==> config.mk <==
export PLATFORM = asap7
export DESIGN_NAME = lut_table_writer
export DESIGN_NICKNAME = d
export VERILOG_FILES = /design/src/rtl/lut_table_writer.sv
export SDC_FILE = /design/constraint.sdc
export NUM_CORES = 1
export LEC_CHECK = 0
export BUFFER_PORTS_ARGS = -buffer_cell BUFx2_ASAP7_75t_R
export CAP_MARGIN = 20
export CORE_UTILIZATION = 55
export CORNER = TC
export DETAILED_ROUTE_END_ITERATION = 6
export PLACE_DENSITY = 0.78
export SETUP_SLACK_MARGIN = 2.0
export SLEW_MARGIN = 20
export SYNTH_ARGS = -nofsm -noshare
export SYNTH_HDL_FRONTEND = slang
export SYNTH_SLANG_ARGS = --single-unit
==> constraint.sdc <==
# times in ps, capacitances in fF
create_clock -name clk -period 275 [get_ports clk]
set_clock_uncertainty 15 [all_clocks]
set_input_delay 13.75 -clock clk [delete_from_list [all_inputs] [get_ports clk]]
set_output_delay 13.75 -clock clk [all_outputs]
set_load 5 [all_outputs]
==> src/rtl/lut_table_writer.sv <==
// Runtime-loadable neuron truth table: serial valid/ready table load plus 1-cycle registered lookups.
// Optional feature macro: LUT_PARITY_EN (trailing parity beat checked before the table is armed).
module lut_table_writer #(
  parameter int IN_BITS   = 6,
  parameter int OUT_BITS  = 1,
  parameter int WORD_BITS = 8
) (
  input  logic                 clk,
  input  logic                 rst,
  input  logic                 cfg_start,
  input  logic                 cfg_valid,
  output logic                 cfg_ready,
  input  logic [WORD_BITS-1:0] cfg_data,
  output logic                 cfg_done,
  output logic                 cfg_err,
  output logic                 tbl_valid,
  input  logic                 in_valid,
  input  logic [IN_BITS-1:0]   in_data,
  output logic                 out_valid,
  output logic [OUT_BITS-1:0]  out_data
);

  localparam int TBL_BITS = OUT_BITS * (2 ** IN_BITS);
  localparam int NBEATS   = TBL_BITS / WORD_BITS;
  localparam int CNT_W    = (NBEATS > 1) ? $clog2(NBEATS) : 1;
  localparam logic [CNT_W-1:0] LAST_BEAT = CNT_W'(NBEATS - 1);

`ifdef LUT_PARITY_EN
  typedef enum logic [1:0] {IDLE, LOAD, CHECK, ARMED} state_t;
`else
  typedef enum logic [1:0] {IDLE, LOAD, ARMED} state_t;
`endif

  state_t              state, next_state;
  logic [CNT_W-1:0]    cnt;
  logic [TBL_BITS-1:0] tbl;
  logic                accept;
  logic                last_beat;

  assign accept    = cfg_valid & cfg_ready;
  assign last_beat = (cnt == LAST_BEAT);

`ifdef LUT_PARITY_EN
  logic parity_ok;
  assign parity_ok = (cfg_data[0] == ^tbl);
`endif

  always_ff @(posedge clk or posedge rst) begin
    if (rst) state <= IDLE;
    else     state <= next_state;
  end

  // A start pulse wins over everything else, including a beat offered in the same cycle.
  always_comb begin
    next_state = state;
    if (cfg_start) begin
      next_state = LOAD;
    end else begin
      case (state)
        LOAD: begin
          if (accept && last_beat) begin
`ifdef LUT_PARITY_EN
            next_state = CHECK;
`else
            next_state = ARMED;
`endif
          end
        end
`ifdef LUT_PARITY_EN
        CHECK: begin
          if (accept) next_state = parity_ok ? ARMED : IDLE;
        end
`endif
        default: ;
      endcase
    end
  end

  always_comb begin
    cfg_ready = 1'b0;
    tbl_valid = 1'b0;
    case (state)
      LOAD:  cfg_ready = ~cfg_start;
`ifdef LUT_PARITY_EN
      CHECK: cfg_ready = ~cfg_start;
`endif
      ARMED: tbl_valid = 1'b1;
      default: ;
    endcase
  end

  // Restarting only rewinds the beat counter; stale table bits survive until overwritten.
  always_ff @(posedge clk or posedge rst) begin
    if (rst) begin
      cnt <= '0;
      tbl <= '0;
    end else if (cfg_start) begin
      cnt <= '0;
    end else if (state == LOAD && accept) begin
      tbl[cnt*WORD_BITS +: WORD_BITS] <= cfg_data;
      cnt <= last_beat ? '0 : cnt + 1'b1;
    end
  end

  always_ff @(posedge clk or posedge rst) begin
    if (rst) cfg_done <= 1'b0;
    else     cfg_done <= (next_state == ARMED) && (state != ARMED);
  end

`ifdef LUT_PARITY_EN
  always_ff @(posedge clk or posedge rst) begin
    if (rst)                                         cfg_err <= 1'b0;
    else if (cfg_start)                              cfg_err <= 1'b0;
    else if (state == CHECK && accept && !parity_ok) cfg_err <= 1'b1;
  end
`else
  assign cfg_err = 1'b0;
`endif

  // out_data only moves on a served lookup so it holds between results.
  always_ff @(posedge clk or posedge rst) begin
    if (rst) begin
      out_valid <= 1'b0;
      out_data  <= '0;
    end else begin
      out_valid <= in_valid & tbl_valid;
      if (in_valid && tbl_valid) out_data <= tbl[in_data*OUT_BITS +: OUT_BITS];
    end
  end

endmodule

== After elaboration in Yosys (flattened, before gate mapping) ==
Cells that the tools add are included.

* Register bits after elaboration: 72
* Input port bits: 19
* Output and inout bits: 6
* Logic and storage cells: 34

* $add $sub $neg: 2
* Equality and inequality tests: 5
* Shifts and indexed selects: 3
* Multiplexer cells: 9
* Bitwise gates (word level): 3
* Reduce and logical (&&, ||, !) cells: 6

{| class="wikitable"
|+ Operator list
! operator !! number
|-
| $bwmux 64 || 1
|-
| $shift 8x34->64 const A || 1
|-
| $shiftx 64x7->1 || 1
|-
| $shiftx 8x34->64 || 1
|-
| $neg 6->34 || 1
|-
| $mux 3 || 3
|-
| $mux 2 || 3
|-
| $eq 2x2->1 const B || 2
|-
| $logic_and 1x1->1 || 4
|-
| $add 3x1->3 const B || 1
|-
| $eq 3x3->1 const B || 1
|-
| $and 1x1->1 || 2
|-
| $eq 2x1->1 const B || 1
|-
| $mux 1 || 2
|-
| $ne 2x2->1 const B || 1
|-
| $reduce_and 2->1 || 1
|-
| $reduce_bool 2->1 || 1
|-
| $not 1->1 || 1
|}

== Depth between registers and ports, before layout ==
Gate-level depths: netlist of run 1.

* Depth in word-level cells: 9
* Gate-level depth with buffers: 8

== Worst setup path after synthesis of run 1 ==
OpenSTA, ideal clock, no wires.

* Path type: reg-to-reg
* Start: register state[0]
* End: register tbl[32]
* Setup time: 18.8 ps
* Arrival time: 273.1 ps
* Required time: 241.2 ps
* Slack: -31.9 ps
* Stages on the path, launching flop included: 7
* Path buffers: 2
* Clock period less this slack: 306.9 ps
* Cells stage by stage: DFFASRHQNx1 > OR4x1 > OR4x1 > BUFx2 > BUFx2 > NAND2x1 > OA21x2

* Longest elaborated chain between the ends: 5

{| class="wikitable"
|+ Ends and longest elaborated chain
! item !! line !! text
|-
| start: declaration || 34 || <nowiki>state_t state, next_state;</nowiki>
|-
| start signal: assignment || 50 || <nowiki>else state <= next_state;</nowiki>
|-
| $eq 2x1->1 (*) || 82, 99 ||
|-
| $mux 1 || 82 || <nowiki>case (state)</nowiki>
|-
| $and 1x1->1 || 40 || <nowiki>assign accept = cfg_valid & cfg_ready;</nowiki>
|-
| $logic_and 1x1->1 (*) || 99 || <nowiki>end else if (state == LOAD && accept) begin</nowiki>
|-
| $reduce_and 2->1 (no source line) (*) || n/a ||
|-
| end signal: indexed assignment || 100 || <nowiki>tbl[cnt*WORD_BITS +: WORD_BITS] <= cfg_data;</nowiki>
|-
| end: declaration || 36 || <nowiki>logic [TBL_BITS-1:0] tbl;</nowiki>
|}

Mark *: on every way between the ends. The rest lies on a longest branch, timed or not.
A chain may end at the register's enable or synchronous reset.

== Worst setup path after layout of run 1 ==
* Start: register state[1]
* End: register tbl[13]

The elaborated chain is that of the path after synthesis.

==> qor.yml, run 1 <==
status: "finished, violations left"
violations: "negative setup slack"
wl_m4_um: 116
r2r_setup_slack_ps: -16
fin_crit_ps: 291
synth-xor-area-share_pct: 0
drive_gt1_share_pct: 41.6
worst-endpoint-required_ps: 310
die_w_um: 12.0
m4_usage_pct: 2.28
yosysWarnings: 1
hpwl_um: 721
synth.distinct_cells: 22
synthTopCellsByArea: "DFFASRHQNx1, NOR2x1, AO21x1"
m3_usage_pct: 19.6
clk_pin_slew_worst_paths_ps: 38
maxSlewHeadroom_pct: 64.5
setup_ws_ps: -15.6
vias: 4229
cts_tree: "done"
synth.top_cell.area_share_pct: 49.4
clk_latency_ps: 65
max_freq_mhz: 3440
cts_buffer_depth: 2
slew_violations: 0
cp_max_fo: 15
synth_compound_area_share_pct: 22.6
root_buffer: "BUFx2"
grt_util_m2_pct: 23.3
gp_congestion: 0.574
grt_overflow: 0
critPathKind: "reg -> reg"
place_area_um2: 64.2
dp_slack_ps: -6.09
setup.worst_path.start_class: "register"
drt-initial-drc-count: 162
core_area_um2: 97.1
postLayoutCellArea_um2: 73.9
synth-simple-area-share_pct: 19.4
grt-busiest-layer: "M2"
pin_count: 25
grt_pass1_wl_um: 1820
gr-usage-all-layers_pct: 9.73
leakage_nw: 59.7
avgSynthCellArea_um2: 0.142
setup_viol_count_final: 50
rsz0062_at_grt: "yes"
die_y_um: 12.0
drtAntennaViolNets: 0
drc_errors: 0
drv_cap: 0
fp-row-count: 36
cts_htree_levels: 3
portBuffers: 23
synthCells: 388
utilization_pct: 76.1
die_area_um2: 145
min_path_type: "in -> reg"
syn_area_um2: 55.3
drt_wl_total_um: 1150
start_util_pct: 56.9
ys_seq_elements: 72
avgRoutedWirePerCell_um: 1.78
grt_max_degree: 48
synth_top_area_cell: "DFFASRHQNx1"
viasPerCell: 6.54
final_cell_mix: "DFFASRHQNx1, TIEHIx1, BUFx2, AO21x1, INVx1"
irDropWorstVdd_v: 0.00361
synth_comb_area_leader: "compound AO/OA/AOI/OAI gates"
arrival_ps: 326
hold_viol: 0
grt_pass1_vias: 3729
p_per_area_nw_per_um2: 11000
ys_seq_area_share_pct: 49.4
critPathCaptureType: "register"
yosys.area_share.adder_pct: 0
wl_m3_um: 594
numCtsBuffers: 9
cts_sinks: 72
syn2layout_area_growth_pct: 33.7
worst_pin_slew_ps: 114
drtPass1Iterations: 4
diodes: 0
final_nets: 589
m2_length_um: 413
fin_crit_sh_pct: 106
[metrics by stage]
stage,instances,power [mW],TNS [ps],hold slack (ps)
after global placement,564,0.581,-35.5,26.2
after detailed placement,564,0.584,-113,26.1
after CTS,633,0.792,-236,4.00
after floorplan,459,0.548,-194,5.39
after global routing,647,0.838,-692,1.15
final,647,0.814,-418,4.54
[layer usage]
| layer | share of wire (%) | vias to the layer above |
|---|---|---|
| M7 | 0 | - |
| M6 | 0 | 0 |
| M5 | 2.3 | 0 |
| M4 | 10 | 28 |
| M3 | 52 | 261 |
| M2 | 36 | 2376 |
| M1 | - | 1564 |
[power breakdown]
group	total [mW]	switching [mW]	internal [mW]
Sequential	0.377	0.0431	0.334
Clock	0.195	0.114	0.0815
Combinational	0.242	0.100	0.142
[cell families after synthesis]
kind of cell           count (synthesis)
AND/OR/NAND/NOR                      121
other                                  2
buffers and inverters                 74
flip-flops                            72
AO/OA/AOI/OAI                        119
[final cells by class]
cell class                      count  area [um^2]
Tie cell                           73         3.19
Timing Repair Buffer              124         12.0
Inverter                           50         2.20
Fill cell                         459         23.2
Tap cell                           72         2.10
Multi-Input combinational cell    240         25.6
Sequential cell                    72         27.3
Clock buffer                       13         1.28
Clock inverter                      3        0.277
[cells in the mapped netlist]
| library cell | number |
|---|---|
| BUFx2 | 13 |
| NOR2x2 | 1 |
| TIELOx1 | 1 |
| NAND2x1 | 40 |
| AND2x2 | 2 |
| AND3x1 | 7 |
| OA211x2 | 17 |
| OA21x2 | 34 |
| AO221x1 | 8 |
| BUFx3 | 7 |
| TIEHIx1 | 1 |
| OA221x2 | 4 |
| BUFx6f | 1 |
| INVx1 | 50 |
| OR2x2 | 2 |
| OR3x1 | 3 |
| OR4x1 | 6 |
| NOR2x1 | 60 |
| BUFx12f | 3 |
| DFFASRHQNx1 | 72 |
| OAI21x1 | 1 |
| AO21x1 | 55 |
[worst paths after layout]
kind | start | to | cells past startpoint
worst max register to register | state[1] | tbl[13] | 7
worst min register to register | tbl[10] | tbl[10] | 2
max in group asynchronous | rst | tbl[3] | 7
worst min-delay path | in_data[5] | out_data | 4
worst max-delay path | state[1] | tbl[13] | 7
min in group asynchronous | rst | tbl[5] | 7
[flip-flops by register name, indices dropped and copies added, names as in the netlist]
signal	flops
tbl	64
cnt	3
state	2
cfg_done	1
out_data	1
out_valid	1
[what timing repair did]
item | CTS | global route
resized for setup | 15 | 31
gates cloned | 2 | 2
endpoints found under the hold margin | 96 | 1
pin swaps | 16 | 9
hold buffers | 36 | 1
endpoints found under the setup margin | 59 | 64
setup buffers | 15 | 11
[critical path: stages (launching register included)]
cell and delay [ps]:
DFFASRHQNx1 66, INVx1 14, OR4x1 44, BUFx6f 24
OR4x1 40, BUFx6f 26, NAND2x1 16, OA21x2 23
Note: power is estimated with default switching activity, not from simulation.
==> run 2: changes to the inputs <==
--- a/config.mk
+++ b/config.mk
@@ -10,6 +10,7 @@
 export CORE_UTILIZATION = 55
 export CORNER = TC
 export DETAILED_ROUTE_END_ITERATION = 6
+export MAX_ROUTING_LAYER = M5
 export PLACE_DENSITY = 0.78
 export SETUP_SLACK_MARGIN = 2.0
 export SLEW_MARGIN = 20
==> qor.yml, run 2 (synthesized netlist as in run 1, its figures left out) <==
status: "finished, violations left"
violations: "negative setup slack"
pin_count: 25
utilization_pct: 75.3
fin_crit_sh_pct: 108
start_util_pct: 56.9
gp_congestion: 0.645
maxSlewHeadroom_pct: 65.3
cp_max_fo: 14
fillerInstances: 482
worst_pin_slew_ps: 111
slew_violations: 0
worst-endpoint-required_ps: 310
core_area_um2: 97.1
finalSetupTns_ps: -688
critPathKind: "reg -> reg"
root_buffer: "BUFx2"
setup_viol_count_final: 61
die_w_um: 12.0
hpwl_um: 725
fp-row-count: 36
drt_wl_total_um: 1170
r2r_setup_slack_ps: -22
die_y_um: 12.0
leakage_nw: 58.3
max_freq_mhz: 3360
portBuffers: 23
diodes: 0
drtAntennaViolNets: 0
min_path_type: "in -> reg"
setup.worst_path.start_class: "register"
rsz0062_at_grt: "yes"
cts_sinks: 72
critPathCaptureType: "register"
cts_htree_levels: 3
irDropWorstVdd_v: 0.00394
p_per_area_nw_per_um2: 11000
drtPass1Iterations: 4
reg.largest.list: "tbl (64), cnt (3), state (2)"
worstPathCellList: "INVx1 > OR4x1 > BUFx6f > OR4x1 > BUFx6f > NAND2x1 > OA21x2"
drt-initial-drc-count: 88
syn2layout_area_growth_pct: 32.3
final_nets: 587
largest_reg_flops: 64
gr-usage-all-layers_pct: 12.7
cts_buffer_depth: 2
top_register: "tbl"
grt_pass1_vias: 3678
avgRoutedWirePerCell_um: 1.82
vias: 4130
fin_crit_ps: 297
hold_viol: 0
drv_cap: 0
cts_tree: "done"
clk_pin_slew_worst_paths_ps: 41
viasPerCell: 6.41
numCtsBuffers: 9
die_area_um2: 145
clk_latency_ps: 67
grt_max_degree: 48
setup_ws_ps: -22.2
cpPeakStageDelay_ps: 68
grt_overflow: 0
grt_pass1_wl_um: 1820
arrival_ps: 332
final_cell_mix: "DFFASRHQNx1, TIEHIx1, BUFx2, AO21x1, INVx1"
crit_slowest_cell: "DFFASRHQNx1"
drive_gt1_share_pct: 39.9
drc_errors: 0
## run 2: where the power goes
part	switching [mW]	internal, mW
registers	0.0413	0.334
clock network	0.113	0.0699
logic	0.101	0.142
## run 2: path summary, 6_finish.rpt
path	endpoint	startpoint	cells past startpoint
worst max-delay path	tbl[52]	state[1]	7
worst min-delay path	out_data	in_data[5]	4
worst max register to register	tbl[52]	state[1]	7
worst min register to register	tbl[53]	tbl[53]	2
max in group asynchronous	tbl[3]	rst	7
min in group asynchronous	tbl[0]	rst	7
## run 2: repair_timing
item / 4_1_cts / 5_1_grt
pin swaps: 11 / 8
endpoints found under the setup margin: 67 / 68
cloned: 3 / 1
hold endpoints to repair: 96 / 2
hold buffers: 35 / 1
setup buffers: 17 / 8
resized for setup: 19 / 21
## run 2: metrics by stage
step           instances  setup slack (ps)  area [um^2]  hold slack (ps)  total power [mW]
2_1_floorplan        459             -11.3         60.7             5.39             0.548
3_3_place_gp         565             -2.12         64.3             26.2             0.582
3_5_place_dp         565             -5.93         64.3             26.4             0.585
4_1_cts              635             -18.2         71.1             1.02             0.787
5_1_grt              644             -26.6         73.1             2.48             0.824
6_report             644             -22.2         73.1             4.74             0.801
## run 2: area by class of cell
cell class | instances | area (um^2) | area share [%]
clock buffers | 11 | 1.06 | 1.46
clock inverters | 4 | 0.321 | 0.439
inverters | 50 | 2.20 | 3.01
multi-input cells | 240 | 25.2 | 34.5
flip-flops and latches | 72 | 27.3 | 37.3
well taps | 72 | 2.10 | 2.87
tie cells | 73 | 3.19 | 4.37
repair buffers | 122 | 11.7 | 16.1
## run 2: worst max-delay path: cells and delay by family (launching register included)
kind                   cells  cell delay (ps)
AO/OA/AOI/OAI              1               24
buffers and inverters      3               66
flip-flops                 1               68
AND/OR/NAND/NOR            3              100
## run 2: metal layers
metal	part of all wire, %	wire [um]	up-vias	GRT usage (%)
M1	-	-	1559	-
M2	34	396	2268	22.9
M7	0	0	-	-
M5	2.5	29	0	2.81
M3	52	612	275	20.1
M6	0	0	0	-
M4	11	133	28	2.06
==> run 3: changes to the inputs <==
--- a/config.mk
+++ b/config.mk
@@ -12,6 +12,7 @@
 export DETAILED_ROUTE_END_ITERATION = 6
 export MAX_ROUTING_LAYER = M5
 export PLACE_DENSITY = 0.78
+export RECOVER_POWER = 25
 export SETUP_SLACK_MARGIN = 2.0
 export SLEW_MARGIN = 20
 export SYNTH_ARGS = -nofsm -noshare
==> qor.yml, run 3 (synthesized netlist as in run 1, its figures left out) <==
reg2regPathDepth: 7
register_area_um2: 27.3
status: "finished, violations left"
postLayoutCellArea_um2: 73.0
seqPwrFrac_pct: 47.0
critPathCaptureType: "register"
clk_latency_ps: 66
drtAntennaViolNets: 0
utilization_pct: 75.2
leakage_nw: 58.0
dp_slack_ps: -5.93
worstPathCellList: "INVx1 > OR4x1 > BUFx6f > OR4x1 > BUFx6f > NAND2x1 > OA21x2"
crit_slowest_cell: "DFFASRHQNx1"
cts_tree: "done"
worst_pin_slew_ps: 214
largest_reg_flops: 64
viasPerCell: 6.42
critPathKind: "reg -> reg"
reg2reg_from: "state[1]"
final_cell_mix: "DFFASRHQNx1, TIEHIx1, BUFx2, AO21x1, INVx1"
p_per_area_nw_per_um2: 11000
wl_m4_um: 138
diodes: 0
hold_path_depth: 4
portBuffers: 23
dr.max_layer_used: "M5"
arrival_ps: 331
drt_wl_total_um: 1170
worst-endpoint-required_ps: 309
cts_htree_levels: 3
drc_errors: 0
syn2layout_area_growth_pct: 32.0
die_y_um: 12.0
p_clk_share_pct: 22.8
grt_max_degree: 48
crit_buf_inv: 3
vias: 4134
cp_max_fo: 14
r2r_setup_slack_ps: -22
multi_input_area_um2: 25.2
hold_viol: 0
root_buffer: "BUFx2"
finalSetupTns_ps: -686
final_nets: 587
drtPass1Iterations: 5
wl_m3_um: 611
cpLargestDelayFamily: "simple AND/OR/NAND/NOR gates"
min_path_type: "in -> reg"
grt_overflow: 0
clk_pin_slew_worst_paths_ps: 40
drv_cap: 0
die_area_um2: 145
maxSlewHeadroom_pct: 33.1
hold_path_startpoint: "in_data[5]"
total_power_uw: 800
grt_pass1_wl_um: 1820
numCtsBuffers: 9
gp_congestion: 0.645
stdcell_count: 644
die_w_um: 12.0
fin_crit_sh_pct: 108
slew_violations: 0
cts_buffer_depth: 2
core_area_um2: 97.1
reg.largest.list: "tbl (64), cnt (3), state (2)"
rsz0062_at_grt: "yes"
switchingPower_uw: 255
cpPeakStageDelay_ps: 68
switching_share_pct: 31.9
fillerInstances: 486
setup_viol_count_final: 64
setup_ws_ps: -22.1
p_comb_share_pct: 30.3
hold-path-endpoint: "out_data"
grt_pass1_vias: 3678
hpwl_um: 725
start_util_pct: 56.9
violations: "negative setup slack"
r2r_end: "tbl[52]"
dp.cells: 565
avgRoutedWirePerCell_um: 1.81
gr-usage-all-layers_pct: 12.7
irDropWorstVdd_v: 0.00390
drt-initial-drc-count: 111
fin_crit_ps: 297
p_int_uw: 545
drive_gt1_share_pct: 39.7
top_register: "tbl"
fp-row-count: 36
setup.worst_path.start_class: "register"
hold_slack_ps: 5.26
place_area_um2: 64.3
pin_count: 25
max_freq_mhz: 3370
cts_sinks: 72
m2_length_um: 390
-- run 3: changes by cell type in the layout (fill, tap and decap cells not counted) --
cell	before	now
BUFx10	3	2
BUFx2	68	69
INVx1	49	50
INVx2	1	0
-- run 3: what timing repair did --
item / in CTS / in global routing
gates resized for setup: 19 / 21
hold endpoints to repair: 96 / 2
pin swaps: 11 / 8
setup buffers: 17 / 8
hold buffers: 35 / 1
setup endpoints to repair: 67 / 68
cloned: 3 / 1
-- run 3: how the worst max path moves through the flow --
stage / cells after the start / to / slack (ps) / start
after global placement: 7 / tbl[52] / -2 / state[1]
final: 7 / tbl[52] / -22 / state[1]
after floorplan: 6 / tbl[28] / -11 / state[0]
after global routing: 7 / tbl[15] / -27 / state[1]
after CTS: 7 / tbl[15] / -18 / state[1]
after detailed placement: 7 / tbl[11] / -6 / state[1]
-- run 3: power by group through the flow --
stage	clock network [mW]	registers (mW)	logic, mW
6_report	0.182	0.376	0.242
5_1_grt	0.193	0.378	0.252
4_1_cts	0.183	0.372	0.232
3_5_place_dp	0	0.383	0.202
3_3_place_gp	0	0.382	0.200
2_1_floorplan	0	0.383	0.165
-- run 3: per-layer routing --
| layer | GRT usage [%] | vias to the layer above |
|---|---|---|
| M2 | 22.9 | 2265 |
| M4 | 2.06 | 28 |
| M5 | 2.81 | 0 |
| M7 | - | - |
| M3 | 20.1 | 282 |
| M1 | - | 1559 |
| M6 | - | 0 |
-- run 3: layout make-up --
cell class	instances	area share, %
clock buffers	11	1.46
clock inverters	4	0.440
inverters	50	3.00
multi-input cells	240	34.5
flip-flops and latches	72	37.4
well taps	72	2.88
tie cells	73	4.38
repair buffers	122	15.9
-- run 3: worst reg2reg max path, stage by stage (launching register included) --
cell         delay, ps
DFFASRHQNx1         68
INVx1               15
OR4x1               45
BUFx6f              25
OR4x1               39
BUFx6f              27
NAND2x1             23
OA21x2              24
